**config.mk**
```make
export PLATFORM = ihp-sg13g2
export DESIGN_NAME = mem_test_monitor
export DESIGN_NICKNAME = d
export VERILOG_FILES = /design/src/rtl/mem_test_monitor.sv
export SDC_FILE = /design/constraint.sdc
export NUM_CORES = 1
export LEC_CHECK = 0
export BUFFER_PORTS_ARGS = -buffer_cell sg13g2_buf_2
export CORE_AREA = 24 24 152 155
export DETAILED_ROUTE_END_ITERATION = 7
export DIE_AREA = 0 0 176 179
export PLACE_DENSITY = 0.85
export RECOVER_POWER = 50
export SKIP_LAST_GASP = 1
export SYNTH_ARGS = -nofsm -noshare
export SYNTH_HDL_FRONTEND = slang
export SYNTH_SLANG_ARGS = --single-unit
```
**constraint.sdc**
```tcl
create_clock -name clk_i -period 1.5 [get_ports clk_i]
set_input_delay 0.225 -clock clk_i [delete_from_list [all_inputs] [get_ports clk_i]]
set_output_delay 0.225 -clock clk_i [all_outputs]
set_load 0.01 [all_outputs]
```
**src/rtl/mem_test_monitor.sv**
```systemverilog
// Snoops CPU stores to MON_ADDR and checks them in order against exp_data_i; optional MON_CAPTURE_EN records the failing store.
// Verdict registered one cycle after the deciding store; no backpressure, the store bus is observed passively.
module mem_test_monitor #(
  parameter int                 DATA_W   = 32,
  parameter int                 ADDR_W   = 32,
  parameter int                 N_CHK    = 4,
  parameter logic [ADDR_W-1:0]  MON_ADDR = 'h40,
  parameter int                 TIMEOUT  = 100000,
  parameter int                 CNT_W    = 32,
  localparam int                IDX_W    = (N_CHK > 1) ? $clog2(N_CHK) : 1
) (
  input  logic                    clk_i,
  input  logic                    rst_ni,
  input  logic                    start_i,
  input  logic                    mem_we_i,
  input  logic [ADDR_W-1:0]       mem_addr_i,
  input  logic [DATA_W-1:0]       mem_data_i,
  input  logic [N_CHK*DATA_W-1:0] exp_data_i,
  output logic                    done_o,
  output logic                    pass_o,
  output logic                    fail_o,
  output logic                    timeout_o,
  output logic [IDX_W-1:0]        chk_idx_o,
  output logic [CNT_W-1:0]        cycles_o,
  output logic [DATA_W-1:0]       fail_data_o,
  output logic [IDX_W-1:0]        fail_idx_o
);

  typedef enum logic [2:0] {
    ST_IDLE = 3'd0,
    ST_RUN  = 3'd1,
    ST_PASS = 3'd2,
    ST_FAIL = 3'd3,
    ST_TMO  = 3'd4
  } state_t;

  localparam logic [IDX_W-1:0] LAST_IDX = IDX_W'(N_CHK - 1);
  localparam logic [CNT_W-1:0] TMO_LAST = CNT_W'(TIMEOUT - 1);
  localparam bit               TMO_EN   = (TIMEOUT != 0);

  state_t             r_state;
  state_t             w_state_nxt;
  logic [IDX_W-1:0]   r_idx;
  logic [CNT_W-1:0]   r_cycles;
  logic               r_done;
  logic               r_pass;
  logic               r_fail;
  logic               r_tmo;
  logic               w_hit;
  logic               w_match;
  logic [DATA_W-1:0]  w_exp;

  assign w_hit   = mem_we_i && (mem_addr_i == MON_ADDR);
  assign w_exp   = exp_data_i[r_idx*DATA_W +: DATA_W];
  assign w_match = (mem_data_i == w_exp);

  always_ff @(posedge clk_i or negedge rst_ni) begin
    if (!rst_ni) r_state <= ST_IDLE;
    else         r_state <= w_state_nxt;
  end

  // A hit in the same cycle as the watchdog limit takes priority.
  always_comb begin
    w_state_nxt = r_state;
    case (r_state)
      ST_RUN: begin
        if (w_hit) begin
          if (!w_match)               w_state_nxt = ST_FAIL;
          else if (r_idx == LAST_IDX) w_state_nxt = ST_PASS;
        end else if (TMO_EN && (r_cycles == TMO_LAST)) begin
          w_state_nxt = ST_TMO;
        end
      end
      default: ;
    endcase
    if (start_i) w_state_nxt = ST_RUN;
  end

  always_ff @(posedge clk_i or negedge rst_ni) begin
    if (!rst_ni) begin
      r_idx    <= '0;
      r_cycles <= '0;
      r_done   <= 1'b0;
      r_pass   <= 1'b0;
      r_fail   <= 1'b0;
      r_tmo    <= 1'b0;
    end else if (start_i) begin
      r_idx    <= '0;
      r_cycles <= '0;
      r_done   <= 1'b0;
      r_pass   <= 1'b0;
      r_fail   <= 1'b0;
      r_tmo    <= 1'b0;
    end else if (r_state == ST_RUN) begin
      if (r_cycles != '1)                          r_cycles <= r_cycles + 1'b1;
      if (w_hit && w_match && (r_idx != LAST_IDX)) r_idx    <= r_idx + 1'b1;
      r_done <= (w_state_nxt != ST_RUN);
      r_pass <= (w_state_nxt == ST_PASS);
      r_fail <= (w_state_nxt == ST_FAIL);
      r_tmo  <= (w_state_nxt == ST_TMO);
    end
  end

`ifdef MON_CAPTURE_EN
  logic [DATA_W-1:0] r_fail_data;
  logic [IDX_W-1:0]  r_fail_idx;

  always_ff @(posedge clk_i or negedge rst_ni) begin
    if (!rst_ni) begin
      r_fail_data <= '0;
      r_fail_idx  <= '0;
    end else if (start_i) begin
      r_fail_data <= '0;
      r_fail_idx  <= '0;
    end else if ((r_state == ST_RUN) && (w_state_nxt == ST_FAIL)) begin
      r_fail_data <= mem_data_i;
      r_fail_idx  <= r_idx;
    end
  end

  assign fail_data_o = r_fail_data;
  assign fail_idx_o  = r_fail_idx;
`else
  assign fail_data_o = '0;
  assign fail_idx_o  = '0;
`endif

  assign done_o    = r_done;
  assign pass_o    = r_pass;
  assign fail_o    = r_fail;
  assign timeout_o = r_tmo;
  assign chk_idx_o = r_idx;
  assign cycles_o  = r_cycles;

endmodule

```
# Word-level counts from Yosys, hierarchy flattened
# Index checks and enable logic that the tools add are counted.
# totals
output_inout_bits,72
elab_cells,49
register_bits,41
input_bits,196
# op_classes
n_eq_ne,11
muxes,20
shifts,1
reduce_logical,8
addsub,2
# ops
cell,count
128-bit by 8-bit variable part select with 32-bit output,1
32-bit two-way mux,3
32-bit by 1-bit adder with 32-bit output (second input constant),1
32-bit by 17-bit equality test with 1-bit output (second input constant),1
32-bit equality test,1
32-bit by 7-bit equality test with 1-bit output (second input constant),1
32-bit inequality test (second input constant),1
3-bit two-way mux,6
1-bit two-way mux,8
3-bit by 2-bit equality test with 1-bit output (second input constant),2
2-bit two-way mux,3
2-bit nonzero test,3
2-bit AND reduction,2
3-bit by 1-bit equality test with 1-bit output (second input constant),1
3-bit equality test (second input constant),1
1-bit logical AND,3
3-bit by 1-bit inequality test with 1-bit output (second input constant),1
2-bit by 1-bit adder with 2-bit output (second input constant),1
2-bit equality test (second input constant),1
2-bit inequality test (second input constant),1

# Longest topological paths before layout
# Gate-level depths: netlist of the first run.
# logic_depth
depth_word,9
ltp_mapped,10
mapped_depth_nobuf,7

# Worst setup path after synthesis of the first run
# OpenSTA, ideal clock, no wires.
# synth_path
path_kind,register to register
startpoint,register r_idx[0] (netlist: chk_idx_o[0])
endpoint,register r_idx[0] (netlist: chk_idx_o[0])
arrival_ns,1.512
stages_incl_launch_ff,9
t_required_ns,1.378
n_path_buf,2
period_less_slack_ns,1.634
setup_ns,0.122
path_slack_ns,-0.134
path_cell_list,dfrbpq_1 buf_2 buf_2 mux4_1 xor2_1 nor4_1 nand3_1 nor3_2 mux2_1
# synth_between
elab_chain_cells,6
elab_cells_between_ends,11
cone_classes,add/sub: 1; eq/ne: 2; shift: 1; mux: 3; reduce/logical: 4
# synth_lines
item,line,rtl
start: declaration,43,logic [IDX_W-1:0] r_idx;
start signal: assignment,96,if (w_hit && w_match && (r_idx != LAST_IDX)) r_idx <= r_idx + 1'b1;
128-bit by 8-bit variable part select with 32-bit output,54,assign w_exp = exp_data_i[r_idx*DATA_W +: DATA_W];
32-bit equality test,55,assign w_match = (mem_data_i == w_exp);
1-bit logical AND (2 in a row),96,
2-bit nonzero test (no line),n/a,
2-bit AND reduction (no line),n/a,
# Parallel ways exist; a longest one is shown, timed or not. The select of a mux whose other input is x is not followed.
# A chain may end at the register's enable or synchronous reset.

# Worst setup path after layout of the first run
# Same ends and word-level chain as after synthesis.

==> results of run 1 <==
-- kinds of logic (layout without fill, tap and decap cells) --
logic type,after synthesis,count (layout)
AND/OR/NAND/NOR,164,164
XOR/XNOR,59,59
other,1,34
multiplexers,37,37
AO/OA/AOI/OAI,21,21
flip-flops,41,41
buffers and inverters,64,336
-- power by group --
part,internal (mW),total (mW),switching (mW)
logic,0.212,0.382,0.169
registers,1.48,1.48,0.00170
clock network,0.234,0.476,0.241
total,1.92,2.34,0.412
-- worst max-delay path, cell delays in order, from the launching register on --
cell	delay, ps
dfrbpq_2	210
buf_8	100
buf_8	100
mux4_1	230
xor2_1	120
nor4_2	200
nand4_1	200
nor3_2	190
mux2_1	200
-- through the flow --
step / total power, mW / setup slack [ps] / hold WS [ps] / util
2_1_floorplan: 1.65 / -50.8 / 285 / -
6_report: 2.34 / -161 / 218 / 0.565
3_5_place_dp: 1.87 / -169 / 300 / 0.546
5_1_grt: 2.41 / -245 / 191 / 0.565
3_3_place_gp: 1.85 / -82.2 / 292 / 0.546
4_1_cts: 2.33 / -132 / 178 / 0.558
-- synth_stat cells (7+ instances only) --
master / count
xnor2_1: 21
nor4_1: 12
nor3_1: 7
mux4_1: 29
nand4_1: 18
nand2b_1: 8
and2_1: 7
and4_1: 11
nor2_1: 49
nand2_1: 24
a21oi_1: 9
dfrbpq_1: 41
nand3_1: 12
xor2_1: 38
inv_1: 8
mux2_1: 8
buf_2: 9
buf_1: 44
-- per-layer routing --
metal | vias to the layer above | part of all wire
Metal1 | 1987 | -
Metal2 | 1935 | 0.59
Metal3 | 180 | 0.36
Metal4 | 4 | 0.048
Metal5 | - | 0.00029
-- worst min path at each step --
stage / from / slack (ps) / to / cells after the start
after floorplan: r_state[0]$_DFF_PN0_ / 280 / r_state[0]$_DFF_PN0_ / 2
after global placement: fail_o$_DFFE_PN0P_ / 290 / fail_o$_DFFE_PN0P_ / 2
after detailed placement: r_state[0]$_DFF_PN0_ / 300 / r_state[0]$_DFF_PN0_ / 2
after CTS: rst_ni / 180 / cycles_o[22]$_DFFE_PN0P_ / 1
after global routing: rst_ni / 190 / cycles_o[22]$_DFFE_PN0P_ / 1
final: rst_ni / 220 / cycles_o[22]$_DFFE_PN0P_ / 1
-- repair_timing --
action / 4_1_cts / 5_1_grt
endpoints found under the setup margin: 9 / 37
setup buffers: 4 / 9
gates resized for setup: 3 / 12
pin swaps: 2 / 18
-- flip-flops by register name, indices dropped and copies added, names as in the netlist --
| name | cells |
|---|---|
| cycles_o | 32 |
| r_state | 3 |
| chk_idx_o | 2 |
| done_o | 1 |
| fail_o | 1 |
| pass_o | 1 |
| timeout_o | 1 |
-- area by class of cell --
type / instances / area (um2) / area share
timing repair buffer: 312 / 2880 / 0.311
clock buffer: 9 / 131 / 0.0141
inverter: 8 / 43.5 / 0.00470
multi-input combinational: 281 / 3920 / 0.423
clock inverter: 7 / 38.1 / 0.00411
sequential: 41 / 2010 / 0.217
tie: 34 / 247 / 0.0266
-- placed cells by master (no fill, tap or decap), types with 2 or more instances in the layout --
cell type and instances:
a21o_1 2, nand3_1 12, nand2_1 24, mux4_1 29, a22oi_1 3, nand4_1 18
o21ai_1 4, buf_4 10, nand2b_1 8, buf_8 10, tielo 34, a21oi_1 9
nor3_1 4, buf_2 225, buf_1 75, nor2b_1 4, nor4_1 12, nor4_2 4
and4_2 2, dfrbpq_1 39, xor2_1 38, and4_1 9, a21oi_2 3, or4_1 4
inv_1 15, dfrbpq_2 2, mux2_1 8, nor2_1 48, and2_1 7, xnor2_1 21
nor3_2 4
==> summary.md, run 1 <==
| Metric | Value |
|---|---|
| Status | `complete, but fails checks` |
| Failing checks | `negative setup slack` |
| Max Fclk | `602 MHz` |
| Final instance area | `0.00927 mm2` |
| Sum Neg Setup Slack | `-984 ps` |
| Worst Hold Class | `primary input to async pin` |
| Largest net degree at the start of global routing | `9` |
| # rows | `34` |
| Reg-to-Reg End | `chk_idx_o[0]$_DFFE_PN0P_` |
| Starting density of the core | `0.391` |
| Slew @ Worst Pin | `222 ps` |
| RSZ-0062 raised after global routing | `yes` |
| Final setup margin | `-161 ps` |
| Clock sink count | `41` |
| GR Layer Usage Metal2 | `0.292` |
| Metal4 usage | `0.00117` |
| Complex-gate fraction of the synthesized area | `0.0342` |
| Vias in the first global route | `4,105` |
| GRT busiest layer | `Metal2` |
| Rel. slew slack | `0.911` |
| Routed Antenna Nets | `0` |
| Antenna violations before repair | `0` |
| XOR/XNOR share of the synthesized area | `0.134` |
| Drt first pass iters | `4` |
| GR Util Metal3 | `0.128` |
| Yosys warns | `1` |
| Core area | `0.0164 mm2` |
| CTS Root Cell | `buf_4` |
| Final setup viols | `7` |
| Mapped Area | `around 0.0064 mm2` |
| CTS tree | `built` |
| Metal4 routed WL | `between 1000 and 1500 um` |
| Placed cell area | `0.00895 mm2` |
| Final hold vios | `0` |
| Final GP Congestion | `0.615` |
| Worst Setup EP | `chk_idx_o[0]$_DFFE_PN0P_` |
| Routed vias/inst | `5.93` |
| Tcrit/Tclk final | `1.11` |
| Required time worst endpoint | `between 1500 and 2000 ps` |
| Number of H-tree levels | `3` |
| Tapcell Cnt | `0` |
| Die W | `176 um` |
| Clk pin slew, worst setup/hold paths | `40 ps` |
| Routed WL | `24,300 um` |
| Hold buffers post-CTS | `0` |
| Yosys reg bits | `41` |
| Worst-Skew Late Latency | `220 ps` |
| Post-Syn Area per Cell | `about 17 um2` |
| Final setup skew | `~4.9 ps` |
| Post-layout min period | `about 1700 ps` |
| Post-Synthesis Cells | `387` |
| CP Data Arrival Time | `~1800 ps` |
| Max-fanout violation count | `0` |
| Synth top area share | `0.313` |
| Post-Place Cells | `663` |
| Register-to-register setup slack | `-160 ps` |
| Static leakage | `approximately 500 nW` |
| WL Metal3 | `a little under 9000 um` |
| GRT Util Overall | `0.100` |
| Worst Setup SP | `chk_idx_o[0]$_DFFE_PN0P_` |
| Reg2reg start | `chk_idx_o[0]$_DFFE_PN0P_` |
| Mux share of post-synthesis cell area | `0.195` |
| Die Span Y | `179 um` |
| First-pass GRT wire length | `33,800 um` |
| Synth Flop Type | `dfrbpq_1` |
| Metal2 Wirelength | `14,500 um` |
| Num CTS Buffers | `9` |
| CTS max path bufs | `2` |
| Yosys top cell by area | `dfrbpq_1` |
| Proportion of layout cells with a drive suffix above 1 | `0.382` |
| I/O pin count | `about 270` |
| Largest family of logic cells by synthesized area | `simple AND/OR/NAND/NOR gates` |
| Total die area | `0.0315 mm2` |
| Crit Path Class | `register to register` |
| Total grt overflow | `0` |
| Peak fanout along the critical path | `7` |
| HPWL after detailed placement | `21,600 um` |
| Seq/Total Area, Yosys | `0.313` |
| Residual DRC | `0` |
| Vias post-DR | `4,106` |
| CP Launch Type | `register` |
| Depth of the most critical reg-to-reg path | `8` |
| Peak VDD IR | `3.97 mV` |
| Power per standard cell area | `252 mW/mm2` |
| Slew Viols, Final | `0` |
| Max Cap Violations | `0` |
| Port bufs | `233` |
| 1st-iter DRT viols | `306` |
| Fraction of the mapped netlist area in simple logic gates | `0.244` |
| Cell Count, Final, Fillers Out | `692` |
| Area Overhead vs Synth | `44.6%` |
| Wire per inst | `35.1 um` |
| Number of library cell types mapped by synthesis | `32` |
| Crit. End Element | `register` |
| Filler cell count | `roughly 900` |
| Post-layout nets | `slightly below 900` |
| Antenna Cells | `0` |
| Largest cells by area after synthesis | `dfrbpq_1 (31%), mux4_1 (17%), xor2_1 (8.6%)` |
Power figures use the tool's default switching activity.
==> run 2: changes to the inputs <==
==> constraint.sdc (replaced) <==
create_clock -name clk_i -period 1.5 [get_ports clk_i]
set_input_delay 0.15 -clock clk_i [delete_from_list [all_inputs] [get_ports clk_i]]
set_output_delay 0.15 -clock clk_i [all_outputs]
set_load 0.01 [all_outputs]
==> summary.md, run 2 (synthesis gave the netlist of run 1 again) <==
| Metric | Value |
|---|---|
| Status | `complete, but fails checks` |
| Failing checks | `negative setup slack` |
| Number of H-tree levels | `3 (unchanged)` |
| Drt first pass iters | `4 (unchanged)` |
| Final hold vios | `0 (unchanged)` |
| Post-layout min period | `1630 ps (-25.8 ps)` |
| Final setup margin | `-135 ps (+25.8 ps)` |
| Crit Path Class | `register to register` |
| CP Launch Type | `register` |
| CTS max path bufs | `2 (unchanged)` |
| Routed vias/inst | `5.59 (-5.8%)` |
| Power per standard cell area | `257 mW/mm2 (+1.8%)` |
| WL Metal3 | `9040 um (+4.0%)` |
| Total die area | `0.0315 mm2 (unchanged)` |
| Most frequent cells in the layout | `buf_2 (225), buf_1 (64), nor2_1 (48)` |
| Die Span Y | `179 um (unchanged)` |
| HPWL after detailed placement | `20,100 um (-6.8%)` |
| Peak fanout along the critical path | `7 (unchanged)` |
| Antenna Cells | `0 (unchanged)` |
| Final setup viols | `7 (unchanged)` |
| Peak VDD IR | `3.65 mV (-8.1%)` |
| Port bufs | `233 (unchanged)` |
| Starting density of the core | `0.391 (unchanged)` |
| Slew Viols, Final | `0 (unchanged)` |
| Most common cell after layout, fill and taps aside | `buf_2` |
| Final setup skew | `6.95 ps (+2.10 ps)` |
| Vias in the first global route | `3,995 (-2.7%)` |
| Worst Hold Class | `primary input to async pin` |
| Tcrit/Tclk final | `1.09 (-0.0172)` |
| Max Fclk | `612 MHz (+1.6%)` |
| 1st-iter DRT viols | `194 (-37%)` |
| Routed Antenna Nets | `0 (unchanged)` |
| Sum Neg Setup Slack | `-727 ps (+257 ps)` |
| Clock sink count | `41 (unchanged)` |
| Max Cap Violations | `0 (unchanged)` |
| Die W | `176 um (unchanged)` |
| Worst-Skew Late Latency | `230 ps (about the same)` |
| I/O pin count | `268 (unchanged)` |
| Crit. End Element | `register` |
| Core area | `0.0164 mm2 (unchanged)` |
| Final GP Congestion | `0.659 (+7.0%)` |
| Worst hold slack | `194 ps (-24.2 ps)` |
| Final instance area | `0.00914 mm2 (-1.4%)` |
| Post-layout nets | `872 (-1.2%)` |
| Required time worst endpoint | `1620 ps (about the same)` |
| Largest net degree at the start of global routing | `9 (unchanged)` |
| Vias post-DR | `3,806 (-7.3%)` |
| Clk pin slew, worst setup/hold paths | `40 ps (about the same)` |
| Wire per inst | `32.9 um (-6.4%)` |
| RSZ-0062 raised after global routing | `yes` |
| Routed WL | `22,400 um (-7.9%)` |
| Placed cell area | `0.00893 mm2 (-0.26%)` |
| Area Overhead vs Synth | `42.5%` |
| Num CTS Buffers | `9 (unchanged)` |
| Antenna violations before repair | `0 (unchanged)` |
| # rows | `34 (unchanged)` |
| Metal4 routed WL | `505 um (-56%)` |
| Metal2 Wirelength | `12,900 um (-11%)` |
| CTS tree | `built` |
| Proportion of layout cells with a drive suffix above 1 | `0.385 (+0.00323)` |
| Max reg flops | `32 (unchanged)` |
| CTS Root Cell | `buf_4` |
| Tapcell Cnt | `0 (unchanged)` |
| Static leakage | `509 nW (+0.20%)` |
| First-pass GRT wire length | `31,600 um (-6.3%)` |
| Total grt overflow | `0 (unchanged)` |
| Rel. slew slack | `0.907 (-0.00446)` |
| Max-fanout violation count | `0 (unchanged)` |
| GRT Util Overall | `0.0927 (-0.00739)` |
| Residual DRC | `0 (unchanged)` |
| CP Data Arrival Time | `1750 ps (-20 ps)` |
| Slew @ Worst Pin | `233 ps (+11.2 ps)` |
| Pre-CTS WS | `-241 ps (-72.3 ps)` |
| Total power draw | `2.34 mW (+0.34%)` |
run 2: changes by cell type in the layout (fill, tap and decap cells not counted), sizes merged:
cell | previous run | this run
buf | 321 | 310
run 2: metal layers:
metal   part of all wire  global-route usage  vias to the layer above
Metal1                 -                   -                     1969
Metal2              0.57               0.250                     1738
Metal3              0.40               0.132                       97
Metal4             0.023             0.00336                        2
Metal5           0.00013                   0                        -
run 2: timing repair:
item | 4_1_cts | 5_1_grt
pin swaps | 7 | 9
gates cloned | 0 | 0
setup buffers | 1 | 2
setup endpoints to repair | 9 | 29
hold buffers | 0 | 0
gates resized for setup | 2 | 5
run 2: critical path, cell delays in order, from the launching register on:
cell and delay (ps):
dfrbpq_2 250, buf_8 130, mux4_1 250, xnor2_1 100, nand4_1 120, nor2_1 90
nand4_1 150, buf_2 120, nor3_2 120, mux2_1 190
run 2: worst paths after layout:
kind	slack, ps	cells past startpoint	end	start
setup / recovery	-130	9	chk_idx_o[0]$_DFFE_PN0P_	chk_idx_o[0]$_DFFE_PN0P_
hold / removal	190	1	cycles_o[12]$_DFFE_PN0P_	rst_ni
setup reg to reg	-130	9	chk_idx_o[0]$_DFFE_PN0P_	chk_idx_o[0]$_DFFE_PN0P_
hold reg to reg	310	2	timeout_o$_DFFE_PN0P_	timeout_o$_DFFE_PN0P_
max in group asynchronous	770	3	done_o$_DFFE_PN0P_	rst_ni
min in group clk_i	230	4	fail_o$_DFFE_PN0P_	start_i
run 2: area by class of cell:
| cell class | instances | area [um2] |
|---|---|---|
| clock inverter | 7 | 38.1 |
| fill | 926 | 7270 |
| multi-input combinational | 281 | 3900 |
| timing repair buffer | 301 | 2760 |
| inverter | 8 | 43.5 |
| tie | 34 | 247 |
| clock buffer | 9 | 131 |
| sequential | 41 | 2010 |
run 2: per-stage QoR:
step	std cells	util
after global placement	662	0.544
after detailed placement	662	0.544
after global routing	681	0.557
after floorplan	420	-
final	681	0.557
after CTS	679	0.557
run 2: power breakdown:
group	switching (mW)	internal (mW)
sequential	0.00152	1.48
combinational	0.158	0.214
clock	0.260	0.234
total	0.419	1.93
==> run 3: changes to the inputs <==
CELL_PAD_IN_SITES_DETAIL_PLACEMENT = 0   (was unset)
CELL_PAD_IN_SITES_GLOBAL_PLACEMENT = 1   (was unset)
CORE_AREA = 24 24 172 175   (was 24 24 152 155)
DIE_AREA = 0 0 196 199   (was 0 0 176 179)
PLACE_DENSITY = 0.86   (was 0.85)
==> summary.md, run 3 (synthesis gave the netlist of run 1 again) <==
| Metric | Value |
|---|---|
| Status | `complete, but fails checks` |
| Failing checks | `negative setup slack` |
| Proportion of layout cells with a drive suffix above 1 | `0.393 (+0.00855)` |
| Vias in the first global route | `4,023 (+0.70%)` |
| Max-fanout violation count | `0 (unchanged)` |
| Core area | `0.0218 mm2 (+33%)` |
| Max Cap Violations | `0 (unchanged)` |
| GR Layer Usage Metal2 | `0.201 (-0.0494)` |
| Power per standard cell area | `279 mW/mm2 (+8.7%)` |
| Top delay family on crit path | `buffers and inverters` |
| Pre-CTS WS | `-146 ps (+95.2 ps)` |
| CTS Root Cell | `buf_8` |
| Residual DRC | `0 (unchanged)` |
| Area Overhead vs Synth | `46.1%` |
| Max reg flops | `32 (unchanged)` |
| CTS max path bufs | `2 (unchanged)` |
| Clock sink count | `41 (unchanged)` |
| I/O pin count | `268 (unchanged)` |
| Filler cell count | `1,370 (+48%)` |
| Slew @ Worst Pin | `229 ps (-4.03 ps)` |
| RSZ-0062 raised after global routing | `yes` |
| Sequential group share of total power | `0.568 (-0.063)` |
| Most common cell after layout, fill and taps aside | `buf_2` |
| Starting density of the core | `0.294 (-0.0965)` |
| GR Util Metal3 | `0.114 (-0.0185)` |
| Die W | `196 um (+11%)` |
| Max Fclk | `619 MHz (+1.2%)` |
| Routed vias/inst | `5.56 (-0.49%)` |
| Crit. End Element | `register` |
| Slowest CP cell | `dfrbpq_2` |
| Rel. slew slack | `0.909 (+0.00161)` |
| Clk pin slew, worst setup/hold paths | `30 ps (about the same)` |
| Post-layout min period | `1620 ps (-19.0 ps)` |
| Wire per inst | `34.3 um (+4.4%)` |
| Final setup viols | `7 (unchanged)` |
| Total power draw | `2.61 mW (+11%)` |
| Clock power share | `0.287 (+0.076)` |
| HPWL after detailed placement | `20,800 um (+3.6%)` |
| 1st-iter DRT viols | `199 (+2.6%)` |
| Antenna Cells | `0 (unchanged)` |
| Switch share | `0.176 (-0.00264)` |
| Num CTS Buffers | `9 (unchanged)` |
| Crit Path Class | `register to register` |
| Slew Viols, Final | `0 (unchanged)` |
| Largest net degree at the start of global routing | `9 (unchanged)` |
| Most frequent cells in the layout | `buf_2 (226), buf_1 (65), nor2_1 (47)` |
| Vias post-DR | `3,804 (-0.053%)` |
| Static leakage | `830 nW (+63%)` |
| Tapcell Cnt | `0 (unchanged)` |
| GRT Util Overall | `0.0769 (-0.0158)` |
| Tcrit/Tclk final | `1.08 (-0.0127)` |
| Post-layout nets | `875 (+0.34%)` |
| Internal power | `2.15 mW (+12%)` |
| CP Data Arrival Time | `1660 ps (-90 ps)` |
| Comb power frac | `0.144 (-0.015)` |
| Drt first pass iters | `4 (unchanged)` |
| Peak VDD IR | `3.61 mV (-1.1%)` |
| Final GP Congestion | `0.643 (-2.4%)` |
| Final setup margin | `-116 ps (+19.0 ps)` |
| GRT busiest layer | `Metal2` |
| CP Launch Type | `register` |
| Number of H-tree levels | `3 (unchanged)` |
| Post-layout util | `0.430 (-0.127)` |
| Routed WL | `23,500 um (+4.8%)` |
| Peak fanout along the critical path | `6 (-1)` |
| Worst path bufs/invs | `4 (+2)` |
| Final setup skew | `2.66 ps (-4.29 ps)` |
| Metal4 usage | `0.00390 (+0.000536)` |
| Die Span Y | `199 um (+11%)` |
| Slowest stage delay, CP | `230 ps (-20 ps)` |
| Port bufs | `233 (unchanged)` |
| CTS tree | `built` |
| Worst hold slack | `179 ps (-15.6 ps)` |
| Worst Hold Class | `primary input to register` |
| Final hold vios | `0 (unchanged)` |
| # rows | `39 (+15%)` |
| Total grt overflow | `0 (unchanged)` |
| Required time worst endpoint | `1550 ps (-70 ps)` |
| Net Switching | `460 uW (+9.7%)` |
| Hold buffers post-CTS | `0 (unchanged)` |
| Total die area | `0.0390 mm2 (+24%)` |
| First-pass GRT wire length | `32,800 um (+3.6%)` |
| Worst-Skew Late Latency | `170 ps (-60 ps)` |
| Routed Antenna Nets | `0 (unchanged)` |
| CP cell instances | `buf_8, buf_1, mux4_1, xor2_1, nor4_2, nand3_1, buf_4, buf_1, o21ai_1, o21ai_1` |
| Antenna violations before repair | `0 (unchanged)` |
## run 3: changes by cell type in the layout (fill, tap and decap cells not counted), sizes merged
cell,before,now
buf,310,313
## run 3: path summary, 6_finish.rpt
path | start | to | slack [ps] | depth (start not counted)
worst max-delay path | chk_idx_o[0]$_DFFE_PN0P_ | fail_o$_DFFE_PN0P_ | -120 | 10
worst min-delay path | start_i | cycles_o[23]$_DFFE_PN0P_ | 180 | 2
worst max register to register | chk_idx_o[0]$_DFFE_PN0P_ | fail_o$_DFFE_PN0P_ | -120 | 10
worst min register to register | r_state[0]$_DFF_PN0_ | r_state[0]$_DFF_PN0_ | 310 | 2
max in group asynchronous | rst_ni | cycles_o[20]$_DFFE_PN0P_ | 890 | 2
min in group asynchronous | rst_ni | cycles_o[21]$_DFFE_PN0P_ | 310 | 1
## run 3: cell type report
| class | instances | area [um2] | share of cell area |
|---|---|---|---|
| sequential | 41 | 2010 | 0.215 |
| multi-input combinational | 281 | 3940 | 0.420 |
| inverter | 8 | 43.5 | 0.00465 |
| clock buffer | 9 | 212 | 0.0227 |
| timing repair buffer | 304 | 2880 | 0.307 |
| clock inverter | 7 | 38.1 | 0.00407 |
| tie | 34 | 247 | 0.0264 |
## run 3: what timing repair did
item | in CTS | in global routing
endpoints found under the setup margin | 7 | 20
gates cloned | 0 | 0
pin swaps | 5 | 9
setup buffers | 7 | 5
gates resized for setup | 4 | 10
## run 3: per-stage QoR
step | TNS [ps] | cell area, um2 | cells
after floorplan | -16.5 | 6740 | 420
after global placement | -567 | 8910 | 656
after detailed placement | -774 | 8910 | 656
after CTS | -441 | 9260 | 679
after global routing | -1400 | 9360 | 684
final | -578 | 9360 | 684
## run 3: routing by layer
layer / vias to the layer above / routed length [um]
Metal2: 1730 / 13100
Metal4: 3 / 691
Metal3: 98 / 9700
Metal5: - / 12
Metal1: 1973 / -
## run 3: power groups by stage
stage	clock [mW]	sequential (mW)	combinational, mW
4_1_cts	0.762	1.48	0.369
6_report	0.751	1.48	0.377
3_3_place_gp	0	1.50	0.351
2_1_floorplan	0	1.50	0.147
5_1_grt	0.811	1.48	0.408
3_5_place_dp	0	1.50	0.364
